===== src/rtl/gsim_pkg.sv =====
// Shared constants and types for the GSIM matrix fetch path.
package gsim_pkg;

    localparam int unsigned WORDS_PER_MAT = 17;
    localparam int unsigned ADDR_W        = 10;
    localparam int unsigned DATA_W        = 256;
    localparam int unsigned IDX_W         = 5;

    typedef enum logic [1:0] {
        StIdle  = 2'd0,
        StFetch = 2'd1,
        StDrain = 2'd2,
        StDone  = 2'd3
    } fetch_state_e;

    // Word index within a matrix: 0..15 are A rows, 16 is the b vector.
    typedef logic [IDX_W-1:0] row_idx_t;

    localparam row_idx_t LAST_ROW_IDX = row_idx_t'(WORDS_PER_MAT - 1);

    // idx*17 without a multiplier; 31*17+16 = 543 fits in 10 bits.
    function automatic logic [ADDR_W-1:0] mat_base(input logic [IDX_W-1:0] idx);
        logic [ADDR_W-1:0] wide;
        wide = ADDR_W'(idx);
        return (wide << 4) + wide;
    endfunction

endpackage


===== src/rtl/gsim_sync_fifo.sv =====
// Show-ahead synchronous FIFO with a fill count; the head word is visible on rdata_o
// whenever empty_o is low. Push and pop in the same cycle are legal at any fill level.
module gsim_sync_fifo #(
    parameter int unsigned WIDTH = 256,
    parameter int unsigned DEPTH = 4
) (
    input  logic                         clk_i,
    input  logic                         rst_i,
    input  logic                         push_i,
    input  logic [WIDTH-1:0]             wdata_i,
    input  logic                         pop_i,
    output logic [WIDTH-1:0]             rdata_o,
    output logic                         empty_o,
    output logic [$clog2(DEPTH+1)-1:0]   count_o
);

    localparam int unsigned CntW = $clog2(DEPTH + 1);
    localparam int unsigned PtrW = (DEPTH > 1) ? $clog2(DEPTH) : 1;

    logic [WIDTH-1:0] mem_q [DEPTH];
    logic [PtrW-1:0]  wr_ptr_q, wr_ptr_d;
    logic [PtrW-1:0]  rd_ptr_q, rd_ptr_d;
    logic [CntW-1:0]  count_q, count_d;
    logic             full, do_push, do_pop;

    // Pointer/count next state; a push into a full FIFO only lands if a pop frees the slot.
    always_comb begin
        full     = (count_q == CntW'(DEPTH));
        do_pop   = pop_i && (count_q != '0);
        do_push  = push_i && (!full || do_pop);
        wr_ptr_d = wr_ptr_q;
        rd_ptr_d = rd_ptr_q;
        if (do_push) begin
            wr_ptr_d = (wr_ptr_q == PtrW'(DEPTH - 1)) ? '0 : wr_ptr_q + PtrW'(1);
        end
        if (do_pop) begin
            rd_ptr_d = (rd_ptr_q == PtrW'(DEPTH - 1)) ? '0 : rd_ptr_q + PtrW'(1);
        end
        count_d = count_q + CntW'(do_push) - CntW'(do_pop);
    end

    // Storage and pointers; reset also clears storage so the head reads zero.
    always_ff @(posedge clk_i) begin
        if (rst_i) begin
            for (int i = 0; i < int'(DEPTH); i++) begin
                mem_q[i] <= '0;
            end
            wr_ptr_q <= '0;
            rd_ptr_q <= '0;
            count_q  <= '0;
        end else begin
            if (do_push) begin
                mem_q[wr_ptr_q] <= wdata_i;
            end
            wr_ptr_q <= wr_ptr_d;
            rd_ptr_q <= rd_ptr_d;
            count_q  <= count_d;
        end
    end

    // Show-ahead outputs.
    always_comb begin
        rdata_o = mem_q[rd_ptr_q];
        empty_o = (count_q == '0);
        count_o = count_q;
    end

endmodule


===== src/rtl/gsim_mat_fetch.sv =====
// Matrix fetch unit: issues the 17 word reads of one matrix under a credit limit, buffers
// returns in a FIFO and streams them to the core with word index and last flag.
// Optional feature macro: GSIM_FETCH_CHAIN_EN (chain to the next matrix index from DONE).
module gsim_mat_fetch
    import gsim_pkg::*;
#(
    parameter int unsigned FIFO_DEPTH = 4
) (
    input  logic              i_clk,
    input  logic              i_reset,
    input  logic              i_start,
    input  logic [IDX_W-1:0]  i_mat_idx,
    input  logic [IDX_W-1:0]  i_mat_num,
    output logic              o_busy,
    output logic              o_done,
    output logic              o_err,
    output logic              o_mem_rreq,
    output logic [ADDR_W-1:0] o_mem_addr,
    input  logic              i_mem_rrdy,
    input  logic [DATA_W-1:0] i_mem_dout,
    input  logic              i_mem_dout_vld,
    output logic              o_row_vld,
    input  logic              i_row_rdy,
    output logic [DATA_W-1:0] o_row_data,
    output row_idx_t          o_row_idx,
    output logic              o_row_last
);

    localparam int unsigned CntW = $clog2(FIFO_DEPTH + 1);
    localparam int unsigned SumW = CntW + 1;

    fetch_state_e      state_q, state_d;
    logic [IDX_W-1:0]  idx_q, idx_d;
    logic [ADDR_W-1:0] addr_q, addr_d;
    row_idx_t          req_cnt_q, req_cnt_d;
    row_idx_t          pop_cnt_q, pop_cnt_d;
    logic [CntW-1:0]   outst_q, outst_d;
    logic              err_q, err_d;

    logic [CntW-1:0]   fifo_count;
    logic              fifo_empty;
    logic [DATA_W-1:0] fifo_rdata;
    logic              credit_ok, rreq, accept, ret_ok, spurious, row_vld, pop;
    logic [IDX_W:0]    next_idx_w;

`ifndef GSIM_FETCH_CHAIN_EN
    logic unused_mat_num;
    assign unused_mat_num = ^i_mat_num;
`endif

    // Handshake decode; in-flight plus buffered words never exceed the FIFO depth.
    always_comb begin
        credit_ok = ({1'b0, outst_q} + {1'b0, fifo_count}) < SumW'(FIFO_DEPTH);
        rreq      = (state_q == StFetch) && credit_ok;
        accept    = rreq && i_mem_rrdy;
        ret_ok    = i_mem_dout_vld && (outst_q != '0);
        spurious  = i_mem_dout_vld && (outst_q == '0);
        row_vld   = !fifo_empty;
        pop       = row_vld && i_row_rdy;
    end

    // FSM next state and counters.
    always_comb begin
        state_d    = state_q;
        idx_d      = idx_q;
        addr_d     = addr_q;
        req_cnt_d  = req_cnt_q;
        pop_cnt_d  = pop_cnt_q;
        outst_d    = outst_q + CntW'(accept) - CntW'(ret_ok);
        err_d      = err_q | spurious;
        next_idx_w = {1'b0, idx_q} + 1'b1;

        if (pop) begin
            pop_cnt_d = (pop_cnt_q == LAST_ROW_IDX) ? '0 : pop_cnt_q + row_idx_t'(1);
        end

        unique case (state_q)
            StIdle: begin
                if (i_start) begin
                    state_d   = StFetch;
                    idx_d     = i_mat_idx;
                    addr_d    = mat_base(i_mat_idx);
                    req_cnt_d = '0;
                    pop_cnt_d = '0;
                end
            end
            StFetch: begin
                if (accept) begin
                    addr_d    = addr_q + ADDR_W'(1);
                    req_cnt_d = req_cnt_q + row_idx_t'(1);
                    if (req_cnt_q == LAST_ROW_IDX) begin
                        state_d = StDrain;
                    end
                end
            end
            StDrain: begin
                if (pop && (pop_cnt_q == LAST_ROW_IDX)) begin
                    state_d = StDone;
                end
            end
            StDone: begin
`ifdef GSIM_FETCH_CHAIN_EN
                if (next_idx_w < {1'b0, i_mat_num}) begin
                    state_d   = StFetch;
                    idx_d     = next_idx_w[IDX_W-1:0];
                    addr_d    = mat_base(next_idx_w[IDX_W-1:0]);
                    req_cnt_d = '0;
                    pop_cnt_d = '0;
                end else begin
                    state_d = StIdle;
                end
`else
                state_d = StIdle;
`endif
            end
            default: state_d = StIdle;
        endcase
    end

    // State registers with synchronous reset.
    always_ff @(posedge i_clk) begin
        if (i_reset) begin
            state_q   <= StIdle;
            idx_q     <= '0;
            addr_q    <= '0;
            req_cnt_q <= '0;
            pop_cnt_q <= '0;
            outst_q   <= '0;
            err_q     <= 1'b0;
        end else begin
            state_q   <= state_d;
            idx_q     <= idx_d;
            addr_q    <= addr_d;
            req_cnt_q <= req_cnt_d;
            pop_cnt_q <= pop_cnt_d;
            outst_q   <= outst_d;
            err_q     <= err_d;
        end
    end

    gsim_sync_fifo #(
        .WIDTH (DATA_W),
        .DEPTH (FIFO_DEPTH)
    ) u_fifo (
        .clk_i   (i_clk),
        .rst_i   (i_reset),
        .push_i  (ret_ok),
        .wdata_i (i_mem_dout),
        .pop_i   (pop),
        .rdata_o (fifo_rdata),
        .empty_o (fifo_empty),
        .count_o (fifo_count)
    );

    // Output mapping.
    always_comb begin
        o_busy     = (state_q != StIdle);
        o_done     = (state_q == StDone);
        o_err      = err_q;
        o_mem_rreq = rreq;
        o_mem_addr = addr_q;
        o_row_vld  = row_vld;
        o_row_data = fifo_rdata;
        o_row_idx  = pop_cnt_q;
        o_row_last = row_vld && (pop_cnt_q == LAST_ROW_IDX);
    end

endmodule


===== config.mk =====
export PLATFORM = asap7
export DESIGN_NAME = gsim_mat_fetch
export DESIGN_NICKNAME = d
export VERILOG_FILES = /design/src/rtl/gsim_pkg.sv /design/src/rtl/gsim_sync_fifo.sv /design/src/rtl/gsim_mat_fetch.sv
export SDC_FILE = /design/constraint.sdc
export NUM_CORES = 1
export LEC_CHECK = 0
export CAP_MARGIN = 30
export CORE_MARGIN = 2
export CORE_UTILIZATION = 55
export CORNER = TC
export CTS_CLUSTER_DIAMETER = 10
export CTS_CLUSTER_SIZE = 28
export DETAILED_ROUTE_END_ITERATION = 8
export DONT_BUFFER_PORTS = 1
export GPL_TIMING_DRIVEN = 0
export PLACE_DENSITY = 0.8
export SYNTH_ARGS = -nofsm -noshare
export SYNTH_HDL_FRONTEND = slang
export SYNTH_SLANG_ARGS = --single-unit

===== constraint.sdc =====
# times in ps, capacitances in fF
create_clock -name i_clk -period 720 [get_ports i_clk]
set_clock_uncertainty 15 [all_clocks]
set_input_delay 72 -clock i_clk [delete_from_list [all_inputs] [get_ports i_clk]]
set_output_delay 72 -clock i_clk [all_outputs]
set_load 1 [all_outputs]

After elaboration in Yosys (flattened, before gate mapping)
Memories as Yosys holds them, arrays and structs flattened. A register that Yosys moved wholly into a read port is not among the register bits. Index checks and enable logic that the tools add are counted.

Add/sub/neg operators: 11. $lt $le $gt $ge: 1. Equal/unequal tests: 12. Multiplexer cells: 27. Bitwise logic cells: 1. Reductions and logical operators: 22.

Operators with widths (count): $mux W256 (1); $reduce_or A256 Y1 (1); $mux W5 (6); $mux W10 (2); $pmux W10 S2 (1); $mux W2 (9); $add A10 B1 Y10 const B (1); $add A5 B1 Y5 const B (2); $add A9 B5 Y10 (1); $eq A5 B5 Y1 const B (2); $pmux W5 S2 (1); $logic_and A1 B1 Y1 (9); $eq A2 B2 Y1 const B (4); $pmux W2 S4 (1); $add A3 B1 Y3 (2); $logic_not A3 Y1 (2); $mux W1 (6); $ne A2 B2 Y1 const B (3); $reduce_bool A3 Y1 (2); $sub A3 B1 Y3 (2); $add A2 B1 Y2 const B (2); $add A3 B3 Y4 (1); $lt A4 B3 Y1 const B (1); $reduce_and A4 Y1 (1); 9 further kinds (11).

Register bits after elaboration: 33. Memory bits (writable): 1024. Input bits: 272. Output and inout port bits: 277. Memories kept: 1.

Memory list: u_fifo.mem_q (depth 4, bits a word 256, read ports 1, clocked after memory_dff 1, write ports 4, line gsim_sync_fifo.sv:20) `logic [WIDTH-1:0] mem_q [DEPTH];`.

Longest topological paths before layout
Gate-level depths: netlist of the first run.

Depth in word-level cells: 11. Gate-level depth with buffers: 11. Depth with buffers taken out: 8.

By module
Synthesis of the first run repeated with hierarchy kept, for this count alone.

Cells, all modules: 6475. Area, all modules: 785.949 um^2.

By module, submodules not included: gsim_sync_fifo (times used 1, cells an instance 6281, area an instance 762.869 um^2, sequential area each 301.223 um^2); gsim_mat_fetch (times used 1, cells an instance 194, area an instance 23.080 um^2, sequential area each 7.582 um^2).

Worst setup path after synthesis of the first run
Ideal clock, no wire load.

Path type: flip-flop to flip-flop. Start point: register u_fifo.count_q[1], in the netlist u_fifo.count_o[1]. End point: register outst_q[1]. Library setup time: 21.2 ps. Data arrival time: 306.7 ps. Path slack: 377.1 ps. Cell stages (with the launch flop): 10. Path buffers: 2. Period minus slack after synthesis: 342.9 ps. Cells stage by stage: DFFHQNx1 > AO211x2 > AND4x1 > BUFx3 > AO21x1 > BUFx2 > NAND2x1 > AND2x2 > FAx1 > NOR2x1.

Cells in the longest elaborated chain, start to end: 6.

Ends and longest elaborated chain: start: declaration (line gsim_sync_fifo.sv:23) `logic [CntW-1:0] count_q, count_d;`; start signal: assignment (line gsim_sync_fifo.sv:57) `count_q <= count_d;`; $add A3 B3 Y4 (line gsim_mat_fetch.sv:53) `credit_ok = ({1'b0, outst_q} + {1'b0, fifo_count}) < SumW'(FIFO_DEPTH);`; $lt A4 B3 Y1 (line gsim_mat_fetch.sv:53); $logic_and A1 B1 Y1 (line gsim_mat_fetch.sv:54) `rreq = (state_q == StFetch) && credit_ok;`; named net o_mem_rreq (line gsim_mat_fetch.sv:17) `output logic o_mem_rreq,`; $logic_and A1 B1 Y1 (line gsim_mat_fetch.sv:55) `accept = rreq && i_mem_rrdy;`; $add A3 B1 Y3 (line gsim_mat_fetch.sv:69) `outst_d = outst_q + CntW'(accept) - CntW'(ret_ok);`; $sub A3 B1 Y3 (line gsim_mat_fetch.sv:69); end signal: assignment (line gsim_mat_fetch.sv:136) `outst_q <= outst_d;`; end: declaration (line gsim_mat_fetch.sv:37) `logic [CntW-1:0] outst_q, outst_d;`.

The timed path passes the listed nets, and every way through them passes these cells. A chain may end at the register's enable or synchronous reset.

==> results of run 1 <==
[flip-flops by register name (all words and copies together) (netlist names), named ones only]
| name | cells |
|---|---|
| o_row_idx | 5 |
| outst_q | 3 |
| u_fifo.wr_ptr_q | 2 |
| o_mem_addr | 10 |
| u_fifo.count_o | 3 |
| req_cnt_q | 5 |
| u_fifo.rd_ptr_q | 2 |
| u_fifo.mem_q | 1024 |
| o_err | 1 |
| state_q | 2 |
[worst max path at each step]
stage / from / endpoint / slack [ps] / cells after the start
CTS: flip-flop / o_row_data[140] / 180 / 7
finish: flip-flop / o_row_data[204] / 185 / 7
detailed placement: flip-flop / o_row_data[140] / 304 / 7
floorplan: u_fifo.count_o[1] / outst_q[1] / 377 / 9
global placement: flip-flop / o_row_data[136] / 303 / 7
global route: flip-flop / o_row_data[204] / 165 / 7
[synthesized netlist by cell type (66+ instances only)]
master,count
NAND2x1,269
OA211x2,264
OA21x2,776
NOR2x1,269
BUFx2,308
BUFx12f,66
DFFHQNx1,1059
INVx1,540
OAI21x1,773
AO22x1,256
BUFx3,105
AO21x1,524
[logic make-up (layout without fill, tap and decap cells)]
family | count (synthesis) | count (layout) | share of synthesized area
AOI/OAI and AO/OA | 2608 | 2608 | 0.390
xor gates and xnor gates | 10 | 10 | 0.00222
adders and majority gates | 3 | 3 | 0.000746
buffers and inverters | 1037 | 2389 | 0.104
DFF | 1059 | 1059 | 0.427
and+or+nand+nor | 618 | 618 | 0.0760
[what timing repair did]
| action | in CTS | in global routing |
|---|---|---|
| hold endpoints to repair | 1046 | 168 |
| hold buffers | 1152 | 119 |
| endpoints found under the setup margin | 0 | 0 |
[area by class of cell]
class	instances	area (µm²)
fillers	5990	452
repair buffers	1271	92.7
inverters	541	23.7
plain buffers	496	51.4
clock inverters	16	3.31
multi-input cells	3239	339
well taps	333	9.71
clock buffers	65	18.8
flip-flops and latches	1059	309
[through the flow]
| step | total power [mW] | instance area, µm² |
|---|---|---|
| global placement | 4.00 | 733 |
| CTS | 5.28 | 839 |
| floorplan | 3.74 | 723 |
| detailed placement | 4.01 | 733 |
| global route | 5.44 | 847 |
| finish | 5.31 | 847 |
[power breakdown]
part           switching, mW  internal (mW)
logic                  0.903          0.834
registers              0.186           2.18
clock network          0.629          0.576
total                   1.72           3.59
[critical path, delay by kind of cell, from the launching register on]
kind	cells	cell delay [ps]
buffers and inverters	4	195
AOI/OAI and AO/OA	2	58
DFF	1	57
and+or+nand+nor	1	19
[layer usage]
layer  share of wire  vias to the layer above  track usage
M7                 0                        -            0
M6           0.00048                        0            0
M5             0.045                        8       0.0397
M4              0.14                      690       0.0502
M3              0.48                     4664        0.293
M2              0.33                    30900        0.321
M1                 -                    20900            -
==> out/results.ini, run 1 <==
[cts]
numCtsBuffers=49
cts_setup_buffers=0
cts.path.max_buffers=3
clock-root-buffer=BUFx8
cts_max_level=2
clkLatencyLatePin_ps=110
cts.sinks=1059
path_clk_slew_ps=26
cts_tree=done
cts_resized=0

[die]
fp-row-count=133
start_util=0.556
core_um2=1300
die-area_um2=1620
num_io_pins=549
fp.dieH_um=40.3
chipWidth_um=40.3

[setup_path]
cp-end-kind=output pin
criticalPathCategory=flip-flop to output pin
slowest_stage=BUFx2
required_ps=633
crit_path_start_kind=flip-flop
cpMostUsedCell=BUFx2
cp_cell_sequence=BUFx2 -> BUFx2 -> BUFx2 -> BUFx2 -> NOR2x1 -> AO21x1 -> AO21x1
cpPeakStageDelay_ps=61
timing.rr.end=u_fifo.mem_q[3][157]
ff2ff_setup_slack_ps=289
r2r_start=outst_q[1]
rr_worst_depth=8
crit_arrival_ps=448
cp_max_fo=10

[sta]
period_needed_ps=535
tightest_slew_ps=121
fmax_mhz=1870
hold_viol=0
tns_ps=0
period_share=0.743
slew_headroom=0.622
rsz0062_at_grt=false
final-max-slew-violation-count=0
setup_viol=0
finalHoldWorstSlack_ps=5.34
setup_ws_ps=185

[detailed_routing]
viasPerCell=8.14
m4_length_um=2860
routedWlPerCell_um=2.95
m2_length_um=6910
vias=57100
drcViolationCount=0
antenna_left=0
drtIter0Drc=1094
dr_wl_m3_um=9980
wl_um=20700
firstDrtPassIters=7

[yosys]
synth_area_um2=723
synth_cells=5335
yosysWarnings=1
synth_flop_cell=DFFHQNx1
ys_ff_latch=1059
ys_seq_area_frac=0.427
synthTopCellsByArea=DFFHQNx1 43%, OAI21x1 12%, OA21x2 11%, AO21x1 6.3%, AO22x1 4.6%
postSynthNetCount=5609
syn_avg_cell_area_um2=0.136
ys_types=34
synth_area_leader_cell=DFFHQNx1
synthArstFlopShare=0
yosysTopAreaCellShare=0.427

[placed_design]
gp_congestion=0.599
dp.cells=5668
hpwl_um=13900
pre_cts_ws_ps=304
port-buffer-count=0

[final_layout]
nets=6931
mostFrequentLayoutCell=BUFx2
drive_gt1_frac=0.437
final_cell_mix=1,584 x BUFx2, 1,059 x DFFHQNx1, 776 x OA21x2, 773 x OAI21x1, 540 x INVx1
antenna_cells=0
utilization=0.652
area_growth_pct=17.2
fin_cells=7020

[min_path]
hold-path-cell-count=4
hold-path-endpoint=u_fifo.mem_q[1][63]
min_from=i_mem_dout[63]
hp-class=primary input to flip-flop

[global_routing]
grt_max_degree=29
overflow=0
grt_pass1_wl_um=29300
grt_pass1_vias=49500
grt_use_total=0.144

[outcome]
status=finished clean

[power_and_ir_drop]
max-vdd-ir-drop_mv=3.08
power-per-cell-area_nw_per_um2=6260
cellLeakagePower_nw=916

[flow_run]
maxCapViolations=0

Power figures use the tool's default switching activity.
==> inputs of run 2 (changes only) <==
- PLACE_DENSITY: 0.8 -> 0.83
- clock period: 720 -> 490 ps (I/O delays scaled with it)
==> out/results.ini, run 2 (synthesis results as in run 1) <==
[cts]
clkLatencyLatePin_ps=108  ; was 110 ps
numCtsBuffers=48  ; was 49
cts_setup_buffers=0  ; unchanged
clock-root-buffer=BUFx8  ; unchanged
path_clk_slew_ps=24  ; was 26 ps
cts_tree=done  ; unchanged
cts.path.max_buffers=3  ; unchanged
cts.sinks=1059  ; unchanged
cts_max_level=2  ; unchanged

[detailed_routing]
viasPerCell=8.17  ; was 8.14
drtIter0Drc=1426  ; was 1,094
antenna_left=0  ; unchanged
routedWlPerCell_um=3.00  ; was 2.95 µm
drcViolationCount=0  ; unchanged
wl_um=22400  ; was 20,700 µm
firstDrtPassIters=6  ; was 7
vias=61000  ; was 57,100

[setup_path]
cp_max_fo=10  ; unchanged
required_ps=426  ; was 633 ps
crit_path_start_kind=flip-flop  ; unchanged
cp-end-kind=output pin  ; unchanged
crit_arrival_ps=412  ; was 448 ps
criticalPathCategory=flip-flop to output pin  ; unchanged

[final_layout]
nets=7385  ; was 6,931
final_cell_mix=2,021 x BUFx2, 1,059 x DFFHQNx1, 776 x OA21x2, 773 x OAI21x1, 540 x INVx1  ; was 1,584 x BUFx2, 1,059 x DFFHQNx1, 776 x OA21x2, 773 x OAI21x1, 540 x INVx1
fin_cells=7467  ; was 7,020
antenna_cells=0  ; unchanged
area_growth_pct=21.5  ; was 17.2%
regMostFlops=u_fifo.mem_q  ; unchanged
drive_gt1_frac=0.473  ; was 0.437
mostFrequentLayoutCell=BUFx2  ; unchanged
largest_reg_flops=1024  ; unchanged

[flow_run]
maxCapViolations=0  ; unchanged

[sta]
slew_headroom=0.659  ; was 0.622
final-max-slew-violation-count=0  ; unchanged
period_share=0.971
fmax_mhz=2100
period_needed_ps=476
tightest_slew_ps=109  ; was 121 ps
setup_ws_ps=14.4  ; was 185 ps
rsz0062_at_grt=false  ; unchanged
hold_viol=0  ; unchanged
setup_viol=0  ; unchanged
finalHoldWorstSlack_ps=6.79  ; was 5.34 ps

[power_and_ir_drop]
cellLeakagePower_nw=954  ; was 916 nW
max-vdd-ir-drop_mv=4.40  ; was 3.08 mV
power-per-cell-area_nw_per_um2=8910  ; was 6260 nW/µm²

[die]
fp-row-count=133  ; unchanged
chipWidth_um=40.3  ; unchanged
start_util=0.556  ; unchanged
fp.dieH_um=40.3  ; unchanged
core_um2=1300  ; unchanged
die-area_um2=1620  ; unchanged
num_io_pins=549  ; unchanged

[placed_design]
gp_congestion=0.588  ; was 0.599
pre_cts_ws_ps=79.6  ; was 304 ps
hpwl_um=14000  ; was 13,900 µm
dp.cells=5668  ; unchanged
port-buffer-count=0  ; unchanged

[global_routing]
grt_pass1_wl_um=30000  ; was 29,300 µm
grt_max_degree=29  ; unchanged
overflow=0  ; unchanged
grt_use_total=0.148  ; was 0.144
grt_pass1_vias=50200  ; was 49,500

[outcome]
status=finished clean  ; unchanged

[min_path]
hp-class=primary input to flip-flop  ; unchanged

## run 2: final timing paths
path	from	end	slack [ps]	depth (start not counted)
setup / recovery	flip-flop	o_row_data[247]	14	7
hold / removal	i_mem_dout[76]	u_fifo.mem_q[1][76]	7	5
setup reg to reg	outst_q[1]	u_fifo.mem_q[3][91]	69	8
hold reg to reg	u_fifo.rd_ptr_q[0]	flip-flop	51	2
## run 2: area by class of cell
cell class / instances / area, µm²
inverters: 541 / 23.7
clock inverters: 15 / 2.93
flip-flops and latches: 1059 / 309
plain buffers: 496 / 51.7
repair buffers: 1726 / 126
clock buffers: 58 / 16.4
fillers: 5219 / 421
multi-input cells: 3239 / 339
well taps: 333 / 9.71
## run 2: worst max-delay path: stages, from the launching register on
cell      delay [ps]
DFFHQNx1          56
BUFx2             30
BUFx2             38
BUFx3             44
BUFx2             51
NOR2x1            25
AO21x1            27
AO21x1            25
## run 2: power by group
part	internal, mW	switching (mW)	total (mW)
sequential	3.20	0.282	3.49
combinational	1.31	1.39	2.70
clock	0.731	0.899	1.63
## run 2: timing repair
item,4_1_cts,5_1_grt
endpoints found under the setup margin,96,127
hold buffers,1151,575
hold endpoints to repair,1057,571
gates cloned,0,0
gates resized for setup,6,11
## run 2: through the flow
step | power (mW) | utilization | setup TNS, ps | cell area [µm²]
2_1_floorplan | 5.49 | - | 0 | 723
3_3_place_gp | 5.86 | 0.564 | 0 | 733
3_5_place_dp | 5.89 | 0.564 | 0 | 733
4_1_cts | 7.62 | 0.643 | -165 | 836
5_1_grt | 7.98 | 0.676 | 0 | 878
6_report | 7.82 | 0.676 | 0 | 878
## run 2: metal layers
metal | global-route usage | wire length (µm) | vias to the layer above
M1 | - | - | 21800
M2 | 0.314 | 6660 | 32300
M3 | 0.303 | 10900 | 5962
M4 | 0.0617 | 3520 | 975
M5 | 0.0420 | 1260 | 36
M6 | 0 | 38 | 6
M7 | 0.000239 | 50 | -
